File: config.mk
export PLATFORM = asap7
export DESIGN_NAME = data_mem_arb_flat
export DESIGN_NICKNAME = d
export VERILOG_FILES = /design/src/rtl/data_mem_arb_if.sv /design/src/rtl/data_mem_arb.sv /design/src/flat_wrapper.sv
export SDC_FILE = /design/constraint.sdc
export NUM_CORES = 1
export LEC_CHECK = 0
export ABC_AREA = 1
export BUFFER_PORTS_ARGS = -buffer_cell BUFx2_ASAP7_75t_R
export CORE_ASPECT_RATIO = 0.75
export CORE_MARGIN = 1.2
export CORE_UTILIZATION = 40
export CORNER = TC
export DETAILED_ROUTE_END_ITERATION = 8
export PLACE_DENSITY = 0.72
export SLEW_MARGIN = 20
export SYNTH_ARGS = -nofsm -noshare
export SYNTH_HDL_FRONTEND = slang
export SYNTH_SLANG_ARGS = --single-unit
export TNS_END_PERCENT = 100
File: constraint.sdc
# times in ps, capacitances in fF
create_clock -name clk -period 235 [get_ports clk]
set_input_delay 0 -clock clk [delete_from_list [all_inputs] [get_ports clk]]
set_output_delay 0 -clock clk [all_outputs]
set_load 1 [all_outputs]
File: src/rtl/data_mem_arb_if.sv
// Requester-side bus of data_mem_arb: capture stream and host access port.
// master = measurement core / host side, slave = the arbiter.
interface data_mem_arb_if #(
  parameter int ADDR_WIDTH = 5,
  parameter int DATA_WIDTH = 16
);
  logic                  cap_valid;
  logic [DATA_WIDTH-1:0] cap_data;
  logic                  cap_ready;
  logic                  host_req;
  logic                  host_we;
  logic [ADDR_WIDTH-1:0] host_addr;
  logic [DATA_WIDTH-1:0] host_wdata;
  logic                  host_gnt;
  logic                  host_rvalid;
  logic [DATA_WIDTH-1:0] host_rdata;

  modport master (
    output cap_valid, cap_data, host_req, host_we, host_addr, host_wdata,
    input  cap_ready, host_gnt, host_rvalid, host_rdata
  );

  modport slave (
    input  cap_valid, cap_data, host_req, host_we, host_addr, host_wdata,
    output cap_ready, host_gnt, host_rvalid, host_rdata
  );
endinterface

File: src/rtl/data_mem_arb.sv
// Single-port measurement memory arbiter: capture ring buffer vs host access.
// Define DATA_MEM_ARB_HOST_PRIO_EN for fixed host priority instead of round-robin.
module data_mem_arb #(
  parameter int ADDR_WIDTH = 5,
  parameter int DATA_WIDTH = 16,
  parameter int MEM_SIZE   = 30
) (
  input  logic                  clk,
  input  logic                  rst,
  data_mem_arb_if.slave         bus,
  input  logic                  buf_clr,
  input  logic                  ovf_clr,
  output logic                  mem_wr_en,
  output logic [ADDR_WIDTH-1:0] mem_wr_addr,
  output logic [DATA_WIDTH-1:0] mem_wr_data,
  output logic                  mem_rd_en,
  output logic [ADDR_WIDTH-1:0] mem_rd_addr,
  input  logic [DATA_WIDTH-1:0] mem_rd_data,
  output logic [ADDR_WIDTH-1:0] wr_ptr,
  output logic [ADDR_WIDTH:0]   fill_cnt,
  output logic                  ovf
);

  localparam logic [ADDR_WIDTH-1:0] PTR_LAST  = ADDR_WIDTH'(MEM_SIZE - 1);
  localparam logic [ADDR_WIDTH:0]   FILL_FULL = (ADDR_WIDTH + 1)'(MEM_SIZE);

  typedef enum logic [1:0] {IDLE, RD_WAIT, RD_RESP} state_t;

  state_t                state;
  logic                  rd_oor;
  logic                  rvalid_q;
  logic [DATA_WIDTH-1:0] rdata_q;

  logic cap_req, host_req_ok, host_in_range;
  logic cap_gnt, host_gnt_w, ovf_set;

`ifndef DATA_MEM_ARB_HOST_PRIO_EN
  logic last_cap;
`endif

  always_comb begin
    cap_req       = bus.cap_valid & ~buf_clr & ~rst;
    host_req_ok   = bus.host_req & (state == IDLE) & ~rst;
    host_in_range = {1'b0, bus.host_addr} < FILL_FULL;
`ifdef DATA_MEM_ARB_HOST_PRIO_EN
    host_gnt_w = host_req_ok;
    cap_gnt    = cap_req & ~host_req_ok;
`else
    // On contention, the side granted last yields.
    cap_gnt    = cap_req & (~host_req_ok | ~last_cap);
    host_gnt_w = host_req_ok & ~cap_gnt;
`endif
    mem_wr_en   = cap_gnt | (host_gnt_w & bus.host_we & host_in_range);
    mem_rd_en   = host_gnt_w & ~bus.host_we & host_in_range;
    mem_wr_addr = '0;
    mem_wr_data = '0;
    if (cap_gnt) begin
      mem_wr_addr = wr_ptr;
      mem_wr_data = bus.cap_data;
    end else if (mem_wr_en) begin
      mem_wr_addr = bus.host_addr;
      mem_wr_data = bus.host_wdata;
    end
    mem_rd_addr = mem_rd_en ? bus.host_addr : '0;
    ovf_set     = cap_gnt & (fill_cnt == FILL_FULL);
  end

  assign bus.cap_ready   = cap_gnt;
  assign bus.host_gnt    = host_gnt_w;
  assign bus.host_rvalid = rvalid_q;
  assign bus.host_rdata  = rdata_q;

  // Ring pointer, fill level and sticky overflow.
  always_ff @(posedge clk) begin
    if (rst) begin
      wr_ptr   <= '0;
      fill_cnt <= '0;
      ovf      <= 1'b0;
    end else if (buf_clr) begin
      wr_ptr   <= '0;
      fill_cnt <= '0;
      ovf      <= 1'b0;
    end else begin
      if (cap_gnt) begin
        wr_ptr <= (wr_ptr == PTR_LAST) ? '0 : wr_ptr + 1'b1;
        if (fill_cnt != FILL_FULL)
          fill_cnt <= fill_cnt + 1'b1;
      end
      if (ovf_set)
        ovf <= 1'b1;
      else if (ovf_clr)
        ovf <= 1'b0;
    end
  end

`ifndef DATA_MEM_ARB_HOST_PRIO_EN
  always_ff @(posedge clk) begin
    if (rst)
      last_cap <= 1'b0;
    else if (cap_gnt | host_gnt_w)
      last_cap <= cap_gnt;
  end
`endif

  // Host read sequencing; host grants are locked out outside IDLE.
  always_ff @(posedge clk) begin
    if (rst) begin
      state    <= IDLE;
      rd_oor   <= 1'b0;
      rvalid_q <= 1'b0;
      rdata_q  <= '0;
    end else begin
      case (state)
        IDLE: begin
          rvalid_q <= 1'b0;
          if (host_gnt_w & ~bus.host_we) begin
            rd_oor <= ~host_in_range;
            state  <= RD_WAIT;
          end
        end
        RD_WAIT: begin
          rdata_q  <= rd_oor ? '0 : mem_rd_data;
          rvalid_q <= 1'b1;
          state    <= RD_RESP;
        end
        RD_RESP: begin
          rvalid_q <= 1'b0;
          state    <= IDLE;
        end
        default: begin
          rvalid_q <= 1'b0;
          state    <= IDLE;
        end
      endcase
    end
  end

endmodule

File: src/flat_wrapper.sv
// flat-port wrapper written by rule: the top's interface ports become plain ports
module data_mem_arb_flat 
#(
  parameter int ADDR_WIDTH = 5,
  parameter int DATA_WIDTH = 16,
  parameter int MEM_SIZE   = 30
)
  (clk, rst, buf_clr, ovf_clr, mem_wr_en, mem_wr_addr, mem_wr_data, mem_rd_en, mem_rd_addr, mem_rd_data, wr_ptr, fill_cnt, ovf, bus_cap_valid, bus_cap_data, bus_host_req, bus_host_we, bus_host_addr, bus_host_wdata, bus_cap_ready, bus_host_gnt, bus_host_rvalid, bus_host_rdata);
  data_mem_arb_if #(.ADDR_WIDTH(ADDR_WIDTH), .DATA_WIDTH(DATA_WIDTH)) bus_i ();
  input  logic clk;
  input  logic rst;
  input  logic buf_clr;
  input  logic ovf_clr;
  output logic mem_wr_en;
  output logic [ADDR_WIDTH-1:0] mem_wr_addr;
  output logic [DATA_WIDTH-1:0] mem_wr_data;
  output logic mem_rd_en;
  output logic [ADDR_WIDTH-1:0] mem_rd_addr;
  input  logic [DATA_WIDTH-1:0] mem_rd_data;
  output logic [ADDR_WIDTH-1:0] wr_ptr;
  output logic [ADDR_WIDTH:0] fill_cnt;
  output logic ovf;
  input wire logic [$bits(bus_i.cap_valid)-1:0] bus_cap_valid;
  input wire logic [$bits(bus_i.cap_data)-1:0] bus_cap_data;
  input wire logic [$bits(bus_i.host_req)-1:0] bus_host_req;
  input wire logic [$bits(bus_i.host_we)-1:0] bus_host_we;
  input wire logic [$bits(bus_i.host_addr)-1:0] bus_host_addr;
  input wire logic [$bits(bus_i.host_wdata)-1:0] bus_host_wdata;
  output wire logic [$bits(bus_i.cap_ready)-1:0] bus_cap_ready;
  output wire logic [$bits(bus_i.host_gnt)-1:0] bus_host_gnt;
  output wire logic [$bits(bus_i.host_rvalid)-1:0] bus_host_rvalid;
  output wire logic [$bits(bus_i.host_rdata)-1:0] bus_host_rdata;
  assign bus_i.cap_valid = bus_cap_valid;
  assign bus_i.cap_data = bus_cap_data;
  assign bus_i.host_req = bus_host_req;
  assign bus_i.host_we = bus_host_we;
  assign bus_i.host_addr = bus_host_addr;
  assign bus_i.host_wdata = bus_host_wdata;
  assign bus_cap_ready = bus_i.cap_ready;
  assign bus_host_gnt = bus_i.host_gnt;
  assign bus_host_rvalid = bus_i.host_rvalid;
  assign bus_host_rdata = bus_i.host_rdata;
  data_mem_arb #(.ADDR_WIDTH(ADDR_WIDTH), .DATA_WIDTH(DATA_WIDTH), .MEM_SIZE(MEM_SIZE)) u_core (.clk(clk), .rst(rst), .bus(bus_i), .buf_clr(buf_clr), .ovf_clr(ovf_clr), .mem_wr_en(mem_wr_en), .mem_wr_addr(mem_wr_addr), .mem_wr_data(mem_wr_data), .mem_rd_en(mem_rd_en), .mem_rd_addr(mem_rd_addr), .mem_rd_data(mem_rd_data), .wr_ptr(wr_ptr), .fill_cnt(fill_cnt), .ovf(ovf));
endmodule
# Word-level counts from Yosys, hierarchy flattened

Cells that the tools add are included.
W data, S select, Z words.

Register bits after elaboration: 33
Bits of input ports: 60
Word-level logic and storage cells: 54

Add/sub/neg operators: 2
Reductions and logical operators: 5
Order comparisons: 1
Bitwise logic cells: 21
Multiplexer cells: 12
Equality and inequality tests: 5

Operators with widths:

| operator              | count |
|---|---|
| $mux W16              | 3 |
| $mux W5               | 4 |
| $and A1 B1 Y1         | 11 |
| $not A1 Y1            | 7 |
| $add A6 B1 Y6 const B | 1 |
| $eq A6 B5 Y1 const B  | 1 |
| $ne A6 B5 Y1 const B  | 1 |
| $add A5 B1 Y5 const B | 1 |
| $eq A5 B5 Y1 const B  | 1 |
| $lt A5 B5 Y1 const B  | 1 |
| $pmux W2 S2           | 1 |
| $reduce_and A2 Y1     | 2 |
| $mux W1               | 3 |
| $or A1 B1 Y1          | 3 |
| $eq A2 B1 Y1 const B  | 1 |
| $logic_not A2 Y1      | 1 |
| $mux W2               | 1 |
| $ne A2 B2 Y1 const B  | 1 |
| $reduce_bool A2 Y1    | 1 |
| $reduce_or A2 Y1      | 1 |

# Longest topological paths before layout

Gate-level depths: netlist (run 1).

Depth after elaboration: 13
Mapped depth: 7
Gate-level depth less buffers: 7

# Worst setup path before layout (run 1)

Ideal clock, no wire load.

Path type: register to register
From: reg u_core.state[1]
To: reg u_core.wr_ptr[0]
Path slack: 12.8 ps
Path buffers: 1
Cell stages (with the launch flop): 8
Clock period less this slack: 222.2 ps
Arrival: 201.9 ps
Path through: DFFHQNx1 > INVx1 > NOR2x1 > NAND2x1 > OAI21x1 > BUFx3 > NAND2x1 > AND3x1

Longest elaborated chain between the ends: 6

Ends and longest elaborated chain:

| item                        | line                | text |
|---|---|---|
| start: declaration          | data_mem_arb.sv:29  | `state_t state;` |
| start signal: assignment    | data_mem_arb.sv:108 | `state <= IDLE;` |
| start signal: assignment    | data_mem_arb.sv:118 | `state <= RD_WAIT;` |
| start signal: assignment    | data_mem_arb.sv:124 | `state <= RD_RESP;` |
| $logic_not A2 Y1            | data_mem_arb.sv:43  | `host_req_ok = bus.host_req & (state == IDLE) & ~rst;` |
| $and A1 B1 Y1 (2 in series) | data_mem_arb.sv:43  |  |
| $not A1 Y1                  | data_mem_arb.sv:50  | `cap_gnt = cap_req & (~host_req_ok \| ~last_cap);` |
| $or A1 B1 Y1                | data_mem_arb.sv:50  |  |
| $and A1 B1 Y1               | data_mem_arb.sv:50  |  |
| end signal: assignment      | data_mem_arb.sv:85  | `wr_ptr <= (wr_ptr == PTR_LAST) ? '0 : wr_ptr + 1'b1;` |
| end: declaration            | data_mem_arb.sv:19  | `output logic [ADDR_WIDTH-1:0] wr_ptr,` |

No other way between the ends.
A chain may end at the register's enable or synchronous reset.

# Final worst setup path (run 1)

From: reg u_core.state[1]
To: out mem_wr_data[4]

Longest elaborated chain between the ends: 13

Ends and longest elaborated chain:

| item                            | line               | text |
|---|---|---|
| $logic_not A2 Y1 (*)            | data_mem_arb.sv:43 |  |
| $and A1 B1 Y1 (*) (2 in series) | data_mem_arb.sv:43 |  |
| $not A1 Y1                      | data_mem_arb.sv:50 |  |
| $or A1 B1 Y1                    | data_mem_arb.sv:50 |  |
| $and A1 B1 Y1                   | data_mem_arb.sv:50 |  |
| $not A1 Y1                      | data_mem_arb.sv:51 | `host_gnt_w = host_req_ok & ~cap_gnt;` |
| $and A1 B1 Y1                   | data_mem_arb.sv:51 |  |
| $and A1 B1 Y1 (2 in series)     | data_mem_arb.sv:53 | `mem_wr_en = cap_gnt \| (host_gnt_w & bus.host_we & host_in_range);` |
| $or A1 B1 Y1                    | data_mem_arb.sv:53 |  |
| $mux W16                        | data_mem_arb.sv:60 | `end else if (mem_wr_en) begin` |
| $mux W16 (*)                    | data_mem_arb.sv:57 | `if (cap_gnt) begin` |
| end: declaration                | flat_wrapper.sv:16 | `output logic [DATA_WIDTH-1:0] mem_wr_data;` |

Every way passes the cells marked *; elsewhere a longest branch is shown, timed or not.

==> impl_metrics.toml, run 1 <==
[outcome]
status = "complete, but fails checks"
violations = "setup timing"

[timing]
setup_slack_ps = -47.4
finalCriticalPeriod_ps = 282
rsz0062_at_grt = "true"
finalHoldWorstSlack_ps = 1.95
finalHoldViolCount = 0
finalClockSkew_ps = 4.34
tightestPinTransition_ps = 112
setup-violations-final = 36
fmax_mhz = 3540
slew_violations = 0
final.period_utilization_pct = 120
fin_tns_setup_ps = -1311
slew_headroom_pct = 65.1

[die]
num_rows = 26
die_height_um = 9.77
die_w_um = 12.2
io_pins = 119
die_area_sq_um = 119
fp.coreArea_sq_um = 68.6
initial_core_util_pct = 42.2

[synth]
syn-cell-area_sq_um = 29.0
synth-seq-cells = 33
synth_cell_type_count = 23
syn_avg_cell_area_sq_um = 0.117
synth_fp_nets = 308
yosysSeqAreaShare_pct = 33.2
synth_cells = 248
synth_warnings = 1

[layout]
diodes = 0
nets = 492
syn_to_final_growth_pct = 60.9
stdcell_area_sq_um = 46.6
drive_gt1_share_pct = 53.1

[clocking]
cts_buffers = 5
cts_sinks = 33
clkLatencyLatePin_ps = 53
cts_root_buf = "BUFx2"
path_clk_slew_ps = 33
cts_tree = "done"
clockBufferDepth = 2
htreeDepth = 2

[drt]
drtPass1Iterations = 4
vias = 2798
antenna_left = 0
dr.first_iter.drc_count = 32
routed_wl_um = 790
routed_via_density = 5.77
drc = 0
post_drt_wl_per_cell_um = 1.63

[worst_setup_path]
cp_num_buf_inv = 3
end_kind = "output pin"
path_max_fanout = 8
critPathKind = "flip-flop to output pin"
cp-start-kind = "flip-flop"
arrival_ps = 282
crit_chain = "INVx1, NOR2x1, AND2x2, AOI21x1, BUFx6f, NAND2x1, OAI21x1, BUFx2"
max_stage_delay_ps = 59
required_ps = 235
slowest_stage = "DFFHQNx1"
worst_path_dominant_cell_family = "buffers and inverters"

[min_path]
hp-class = "primary input to flip-flop"

[power_and_ir_drop]
power_density_nw_per_um2 = 9080
leakage_uw = 0.0489
ir_drop_mv = 3.74

[placed_design]
place_ws_ps = 5.04
place_hpwl_um = 586
gp_congestion = 0.539
portBuffers = 118
placed_cell_area_sq_um = 39.2

[global_routing]
grt_max_degree = 18
grt_pass1_vias = 2766
grt_usage_pct = 8.04
grt.overflow.total = 0
grt_pass1_wl_um = 1260

[job]
cap_viol_max_count = 0
[power by group]
group | internal [uW] | switching [uW] | total [uW]
registers | 170 | 1.66 | 172
logic | 50.9 | 39.9 | 90.9
clock network | 99.2 | 61.3 | 161
[Yosys cell counts (all sizes together)]
cell	n	share of area, %
AND2	10	4.0
AND3	5	1.5
AND4	1	0.35
AO21	5	1.5
AO32	16	6.4
AOI21	12	4.8
BUF	11	3.2
DFFHQN	33	33
INV	59	9.1
NAND2	36	11
NAND3	6	3.3
NOR2	15	4.7
NOR3	2	1.1
OA21	3	1.1
OAI21	27	11
OR2	1	0.30
XOR2	6	3.3
[metal layers]
metal | wire length [um] | global-route usage (%) | up-vias | part of all wire [%]
M1 | - | - | 1151 | -
M2 | 275 | 17.0 | 1386 | 35
M3 | 366 | 15.2 | 182 | 46
M4 | 80 | 3.02 | 79 | 10
M5 | 69 | 4.04 | 0 | 8.7
M6 | 0 | 0 | 0 | 0
M7 | 0 | 0 | - | 0
[final cells by class]
type / instances / area [sq um]
timing repair buffer: 188 / 15.3
inverter: 59 / 2.64
tap: 52 / 1.52
clock buffer: 8 / 1.21
fill: 367 / 22.0
multi-input combinational: 145 / 16.3
sequential: 33 / 9.62
[what timing repair did]
action / 4_1_cts / 5_1_grt
pin swaps: 7 / 10
setup endpoints to repair: 30 / 44
setup buffers: 5 / 3
hold endpoints to repair: 22 / 7
hold buffers: 43 / 7
gates resized for setup: 33 / 12
cloned: 3 / 0
[worst min-delay path, stage by stage]
cell,delay [ps]
BUFx2,18
AND4x1,23
NAND3x1,21
AOI21x1,10
[kinds of logic after synthesis]
group	after synthesis	share of synthesized area, %
compound gates	63	24.7
simple gates	76	26.4
flops	33	33.2
xor+xnor	6	3.32
buf+inv	70	12.3
[registers in the layout, indices dropped and copies added (netlist names)]
signal,count
u_core.bus.host_rdata,16
u_core.bus.host_rvalid,1
u_core.rd_oor,1
u_core.ovf,1
u_core.wr_ptr,5
u_core.state,2
u_core.last_cap,1
u_core.fill_cnt,6
[cells in the final DEF (no fill, tap or decap), types with 2 or more instances in the layout]
master,count
BUFx6f,16
XOR2x2,6
BUFx3,18
NOR2x2,2
AO21x1,5
INVx1,55
INVx2,4
NAND2x1,29
OA21x2,3
AND2x2,5
NAND3x1,6
DFFHQNx1,33
AND3x1,4
NOR3x1,2
BUFx2,157
OAI21x1,27
AO32x1,16
AOI21x1,12
NOR2x1,13
NAND2x2,7
BUFx10,3
AND2x4,5
[stage by stage]
step	std cells	power (uW)	utilization, %
floorplan	248	213	-
global placement	417	246	57.1
detailed placement	417	246	57.1
CTS	476	420	66.2
global route	485	433	67.9
finish	485	423	67.9
[worst paths after layout]
| check | end | cells past startpoint | from | slack [ps] |
|---|---|---|---|---|
| worst max-delay path | mem_wr_data[4] | 8 | u_core.state[1]$_SDFFE_PP0P_ | -47 |
| worst min-delay path | u_core.rd_oor$_SDFFE_PP0P_ | 4 | bus_host_addr[2] | 2 |
| worst max register to register | u_core.wr_ptr[4]$_SDFFE_PP0P_ | 8 | u_core.state[1]$_SDFFE_PP0P_ | -15 |
| worst min register to register | u_core.bus.host_rdata[6]$_SDFFE_PP0P_ | 2 | u_core.bus.host_rdata[6]$_SDFFE_PP0P_ | 62 |
(Power assumes the default switching activity.)
==> run 2: changes to the inputs <==
clock period = 350 ps   (was 235 ps; I/O delays follow)
==> impl_metrics.toml, run 2 (synthesized netlist as in run 1, its figures left out) <==
[outcome]
status = "finished, final reports clean"

[die]
initial_core_util_pct = 42.2
io_pins = 119
num_rows = 26
fp.coreArea_sq_um = 68.6
die_w_um = 12.2
die_height_um = 9.77
die_area_sq_um = 119

[global_routing]
grt_pass1_vias = 2638
grt_usage_pct = 7.38
grt_max_degree = 22
grt_pass1_wl_um = 1180
grt.overflow.total = 0

[timing]
rsz0062_at_grt = "false"
slew_violations = 0
finalClockSkew_ps = 4.31
setup_slack_ps = 36.4
setup-violations-final = 0
tightestPinTransition_ps = 112
slew_headroom_pct = 65.0
final.period_utilization_pct = 89.6
finalHoldViolCount = 0
finalCriticalPeriod_ps = 314
fmax_mhz = 3190
fin_tns_setup_ps = 0

[clocking]
cts_tree = "done"
cts_sinks = 33
clockBufferDepth = 2
cts_root_buf = "BUFx2"
postCtsSetupBuffers = 0
cts_buffers = 5
clkLatencyLatePin_ps = 51
htreeDepth = 2
path_clk_slew_ps = 33

[layout]
final_cell_mix = "168 x BUFx2, 55 x INVx1, 35 x NAND2x1"
syn_to_final_growth_pct = 47.0
largest_register_ffs = 16
ff_latch_area_sq_um = 9.62
nets = 471
multi_input_area_sq_um = 15.8
n_fill_cell = 385
drive_gt1_share_pct = 48.8
diodes = 0
final_common_cell = "BUFx2"

[worst_setup_path]
timing.rr.start = "u_core.state[1]$_SDFFE_PP0P_"
critPathKind = "flip-flop to output pin"
max_stage_delay_ps = 62
end_kind = "output pin"
required_ps = 350
worst_path_dominant_cell_family = "buffers and inverters"
rrSetupSlack_ps = 82
crit_chain = "INVx1, NOR2x1, AND2x2, AOI21x1, BUFx6f, NAND2x1, OAI21x1, BUFx2"
path_max_fanout = 15
reg2reg_depth = 8
cp_num_buf_inv = 3
cp-start-kind = "flip-flop"
slowest_stage = "DFFHQNx1"
arrival_ps = 314
r2r_end = "u_core.fill_cnt[5]$_SDFFE_PP0P_"

[drt]
antenna_left = 0
drtPass1Iterations = 4
routed_via_density = 5.72
drc = 0
vias = 2656
post_drt_wl_per_cell_um = 1.56
dr.first_iter.drc_count = 37
routed_wl_um = 723

[min_path]
hp-class = "primary input to flip-flop"
hold_path_end = "u_core.wr_ptr[0]$_SDFFE_PP0P_"
min_delay_path_depth = 4
min_from = "rst"

[power_and_ir_drop]
power_density_nw_per_um2 = 5540
ir_drop_mv = 1.99
leakage_uw = 0.0406

[placed_design]
place_ws_ps = 83.5
gp_congestion = 0.556
place_hpwl_um = 576
portBuffers = 118

[job]
cap_viol_max_count = 0
## run 2: power by group
group          total (uW)  switching [uW]  internal, uW
Clock                68.6            39.7          28.8
Combinational        51.8            24.1          27.6
Sequential            115            1.19           114
## run 2: final cells by class
type / instances / area share [%]
sequential: 33 / 22.6
clock inverter: 2 / 0.343
multi-input combinational: 145 / 37.1
inverter: 59 / 6.20
clock buffer: 6 / 1.34
tap: 52 / 3.56
timing repair buffer: 167 / 28.9
## run 2: worst max path at each step
stage | start | end | slack (ps) | cells past startpoint
after floorplan | u_core.state[1]$_SDFFE_PP0P_ | u_core.wr_ptr[0]$_SDFFE_PP0P_ | 128 | 7
final | u_core.state[1]$_SDFFE_PP0P_ | mem_wr_data[1] | 36 | 8
after detailed placement | u_core.state[1]$_SDFFE_PP0P_ | u_core.ovf$_SDFFE_PP0P_ | 83 | 7
after global placement | u_core.state[1]$_SDFFE_PP0P_ | u_core.ovf$_SDFFE_PP0P_ | 89 | 7
after global routing | u_core.state[1]$_SDFFE_PP0P_ | mem_wr_data[12] | 17 | 8
after CTS | u_core.state[1]$_SDFFE_PP0P_ | mem_wr_data[9] | 35 | 8
## run 2: worst reg2reg max path, stage by stage, from the launching register on
cell and delay (ps):
DFFHQNx1 62, INVx1 19, NOR2x1 16, NAND2x1 28
OAI21x1 19, BUFx3 34, NOR2x1 41, OAI21x1 21
AOI21x1 15
## run 2: per-stage QoR
step / instance area, sq um / hold WS [ps] / cells / power, uW / util, %
after floorplan: 29.0 / -5.29 / 248 / 143 / -
after global placement: 38.6 / 22.2 / 411 / 164 / 56.2
after detailed placement: 38.6 / 22.3 / 411 / 164 / 56.2
after CTS: 42.3 / 0.0368 / 460 / 237 / 61.6
after global routing: 42.6 / 0.0613 / 464 / 243 / 62.0
final: 42.6 / 0.347 / 464 / 236 / 62.0
## run 2: repair_timing
| action | in CTS | in global routing |
|---|---|---|
| hold buffers | 41 | 4 |
| gates resized for setup | 0 | 0 |
| hold endpoints to repair | 22 | 4 |
| endpoints found under the setup margin | 0 | 0 |
## run 2: metal layers
layer  global-route usage, %  routed length, um  vias up  share of wire, %
M6                         0                  0        0                 0
M4                      3.06                 75       81                10
M2                      16.2                270     1294                37
M3                      13.5                321      172                44
M7                         0                  0        -                 0
M5                      3.35                 55        0               7.6
M1                         -                  -     1109                 -
==> run 3: changes to the inputs <==
PLACE_DENSITY = 0.74   (was 0.72)
clock period = 250 ps   (was 350 ps; I/O delays follow)
==> impl_metrics.toml, run 3 (synthesized netlist as in run 1, its figures left out) <==
[outcome]
status = "complete, but fails checks"
violations = "setup timing"

[timing]
finalClockSkew_ps = 4.73
final.period_utilization_pct = 113
slew_headroom_pct = 64.8
slew_violations = 0
rsz0062_at_grt = "true"
finalCriticalPeriod_ps = 282
fmax_mhz = 3540
tightestPinTransition_ps = 113
setup-violations-final = 29
fin_tns_setup_ps = -831
finalHoldViolCount = 0
setup_slack_ps = -32.3

[placed_design]
place_hpwl_um = 572
portBuffers = 118
gp_congestion = 0.538
dp_cells = 412

[layout]
final_common_cell = "BUFx2"
syn_to_final_growth_pct = 55.2
final_cell_mix = "135 x BUFx2, 55 x INVx1, 34 x NAND2x1"
largest_register_ffs = 16
drive_gt1_share_pct = 50.1
final_cells = 469
nets = 476
diodes = 0

[drt]
top_layer_used = "M5"
wl_m4_um = 73
routed_wl_um = 770
drtPass1Iterations = 3
antenna_left = 0
post_drt_wl_per_cell_um = 1.64
wl_m2_um = 266
vias = 2745
route.m3.wl_um = 366
routed_via_density = 5.85
drc = 0
dr.first_iter.drc_count = 60

[die]
num_rows = 26
die_w_um = 12.2
die_area_sq_um = 119
die_height_um = 9.77
initial_core_util_pct = 42.2
io_pins = 119
fp.coreArea_sq_um = 68.6

[worst_setup_path]
critPathKind = "flip-flop to output pin"
path_max_fanout = 21
r2r_end = "u_core.wr_ptr[3]$_SDFFE_PP0P_"
arrival_ps = 282
required_ps = 250
cp-start-kind = "flip-flop"
reg2reg_depth = 8
rrSetupSlack_ps = 4
timing.rr.start = "u_core.state[1]$_SDFFE_PP0P_"
end_kind = "output pin"

[job]
cap_viol_max_count = 0

[power_and_ir_drop]
ir_drop_mv = 2.57
power_density_nw_per_um2 = 7910
leakage_uw = 0.0467

[min_path]
min_delay_path_depth = 4
hp-class = "primary input to flip-flop"
min_from = "bus_host_addr[1]"
hold_path_end = "u_core.rd_oor$_SDFFE_PP0P_"

[global_routing]
grt.overflow.total = 0
grt_usage_pct = 7.75
grt_pass1_wl_um = 1210
grt_max_degree = 22
grt_pass1_vias = 2688

[clocking]
htreeDepth = 2
path_clk_slew_ps = 33
cts_sinks = 33
cts_root_buf = "BUFx2"
clkLatencyLatePin_ps = 51
clockBufferDepth = 2
cts_tree = "done"
cts_buffers = 5
run 3: cell types whose count changed in the layout (fill, tap and decap cells not counted), sizes merged:
cell	before	now
BUF	173	180
INV	61	59
run 3: worst max path at each step:
stage                                 start  depth (start not counted)                             to  slack [ps]
3_3_place_gp   u_core.state[1]$_SDFFE_PP0P_                          7  u_core.wr_ptr[0]$_SDFFE_PP0P_          12
4_1_cts        u_core.state[1]$_SDFFE_PP0P_                          8                 mem_wr_addr[3]         -30
6_report       u_core.state[1]$_SDFFE_PP0P_                          8                mem_wr_data[11]         -32
3_5_place_dp   u_core.state[1]$_SDFFE_PP0P_                          7  u_core.wr_ptr[0]$_SDFFE_PP0P_           7
5_1_grt        u_core.state[1]$_SDFFE_PP0P_                          8                mem_wr_data[11]         -45
2_1_floorplan  u_core.state[1]$_SDFFE_PP0P_                          7  u_core.wr_ptr[0]$_SDFFE_PP0P_          28
run 3: layer usage:
metal	up-vias	GRT usage, %
M7	-	0
M6	0	0
M5	0	4.11
M4	86	3.19
M3	190	14.6
M2	1350	16.1
M1	1119	-
run 3: cell type report:
class                      instances  area [sq um]
sequential                        33          9.62
multi-input combinational        145          16.0
fill                             361          23.7
tap                               52          1.52
clock buffer                       8         0.846
timing repair buffer             172          14.3
inverter                          59          2.64
run 3: report_power, final:
group | switching (uW) | internal, uW
sequential | 1.61 | 160
combinational | 36.4 | 46.4
clock | 53.5 | 57.6
run 3: through the flow:
step	utilization (%)	hold slack [ps]	total power (uW)	setup WS, ps	area, sq um
2_1_floorplan	-	-5.29	200	27.8	29.0
3_3_place_gp	56.4	22.5	230	11.6	38.7
3_5_place_dp	56.4	22.2	230	7.13	38.7
4_1_cts	64.4	1.72	353	-30.3	44.2
5_1_grt	65.5	0.0660	366	-45.3	44.9
6_report	65.5	2.37	355	-32.3	44.9
run 3: timing repair:
action / 4_1_cts / 5_1_grt
setup buffers: 4 / 3
hold buffers: 40 / 2
endpoints found under the hold margin: 22 / 2
pin swaps: 9 / 6
setup endpoints to repair: 29 / 38
gates cloned: 1 / 0
gates resized for setup: 45 / 10
run 3: worst max-delay path, stage by stage, from the launching register on:
cell,delay [ps]
DFFHQNx1,61
INVx1,19
NOR2x1,20
NAND2x2,22
NOR3x1,23
NAND2x1,18
BUFx10,32
OAI21x1,13
BUFx3,20
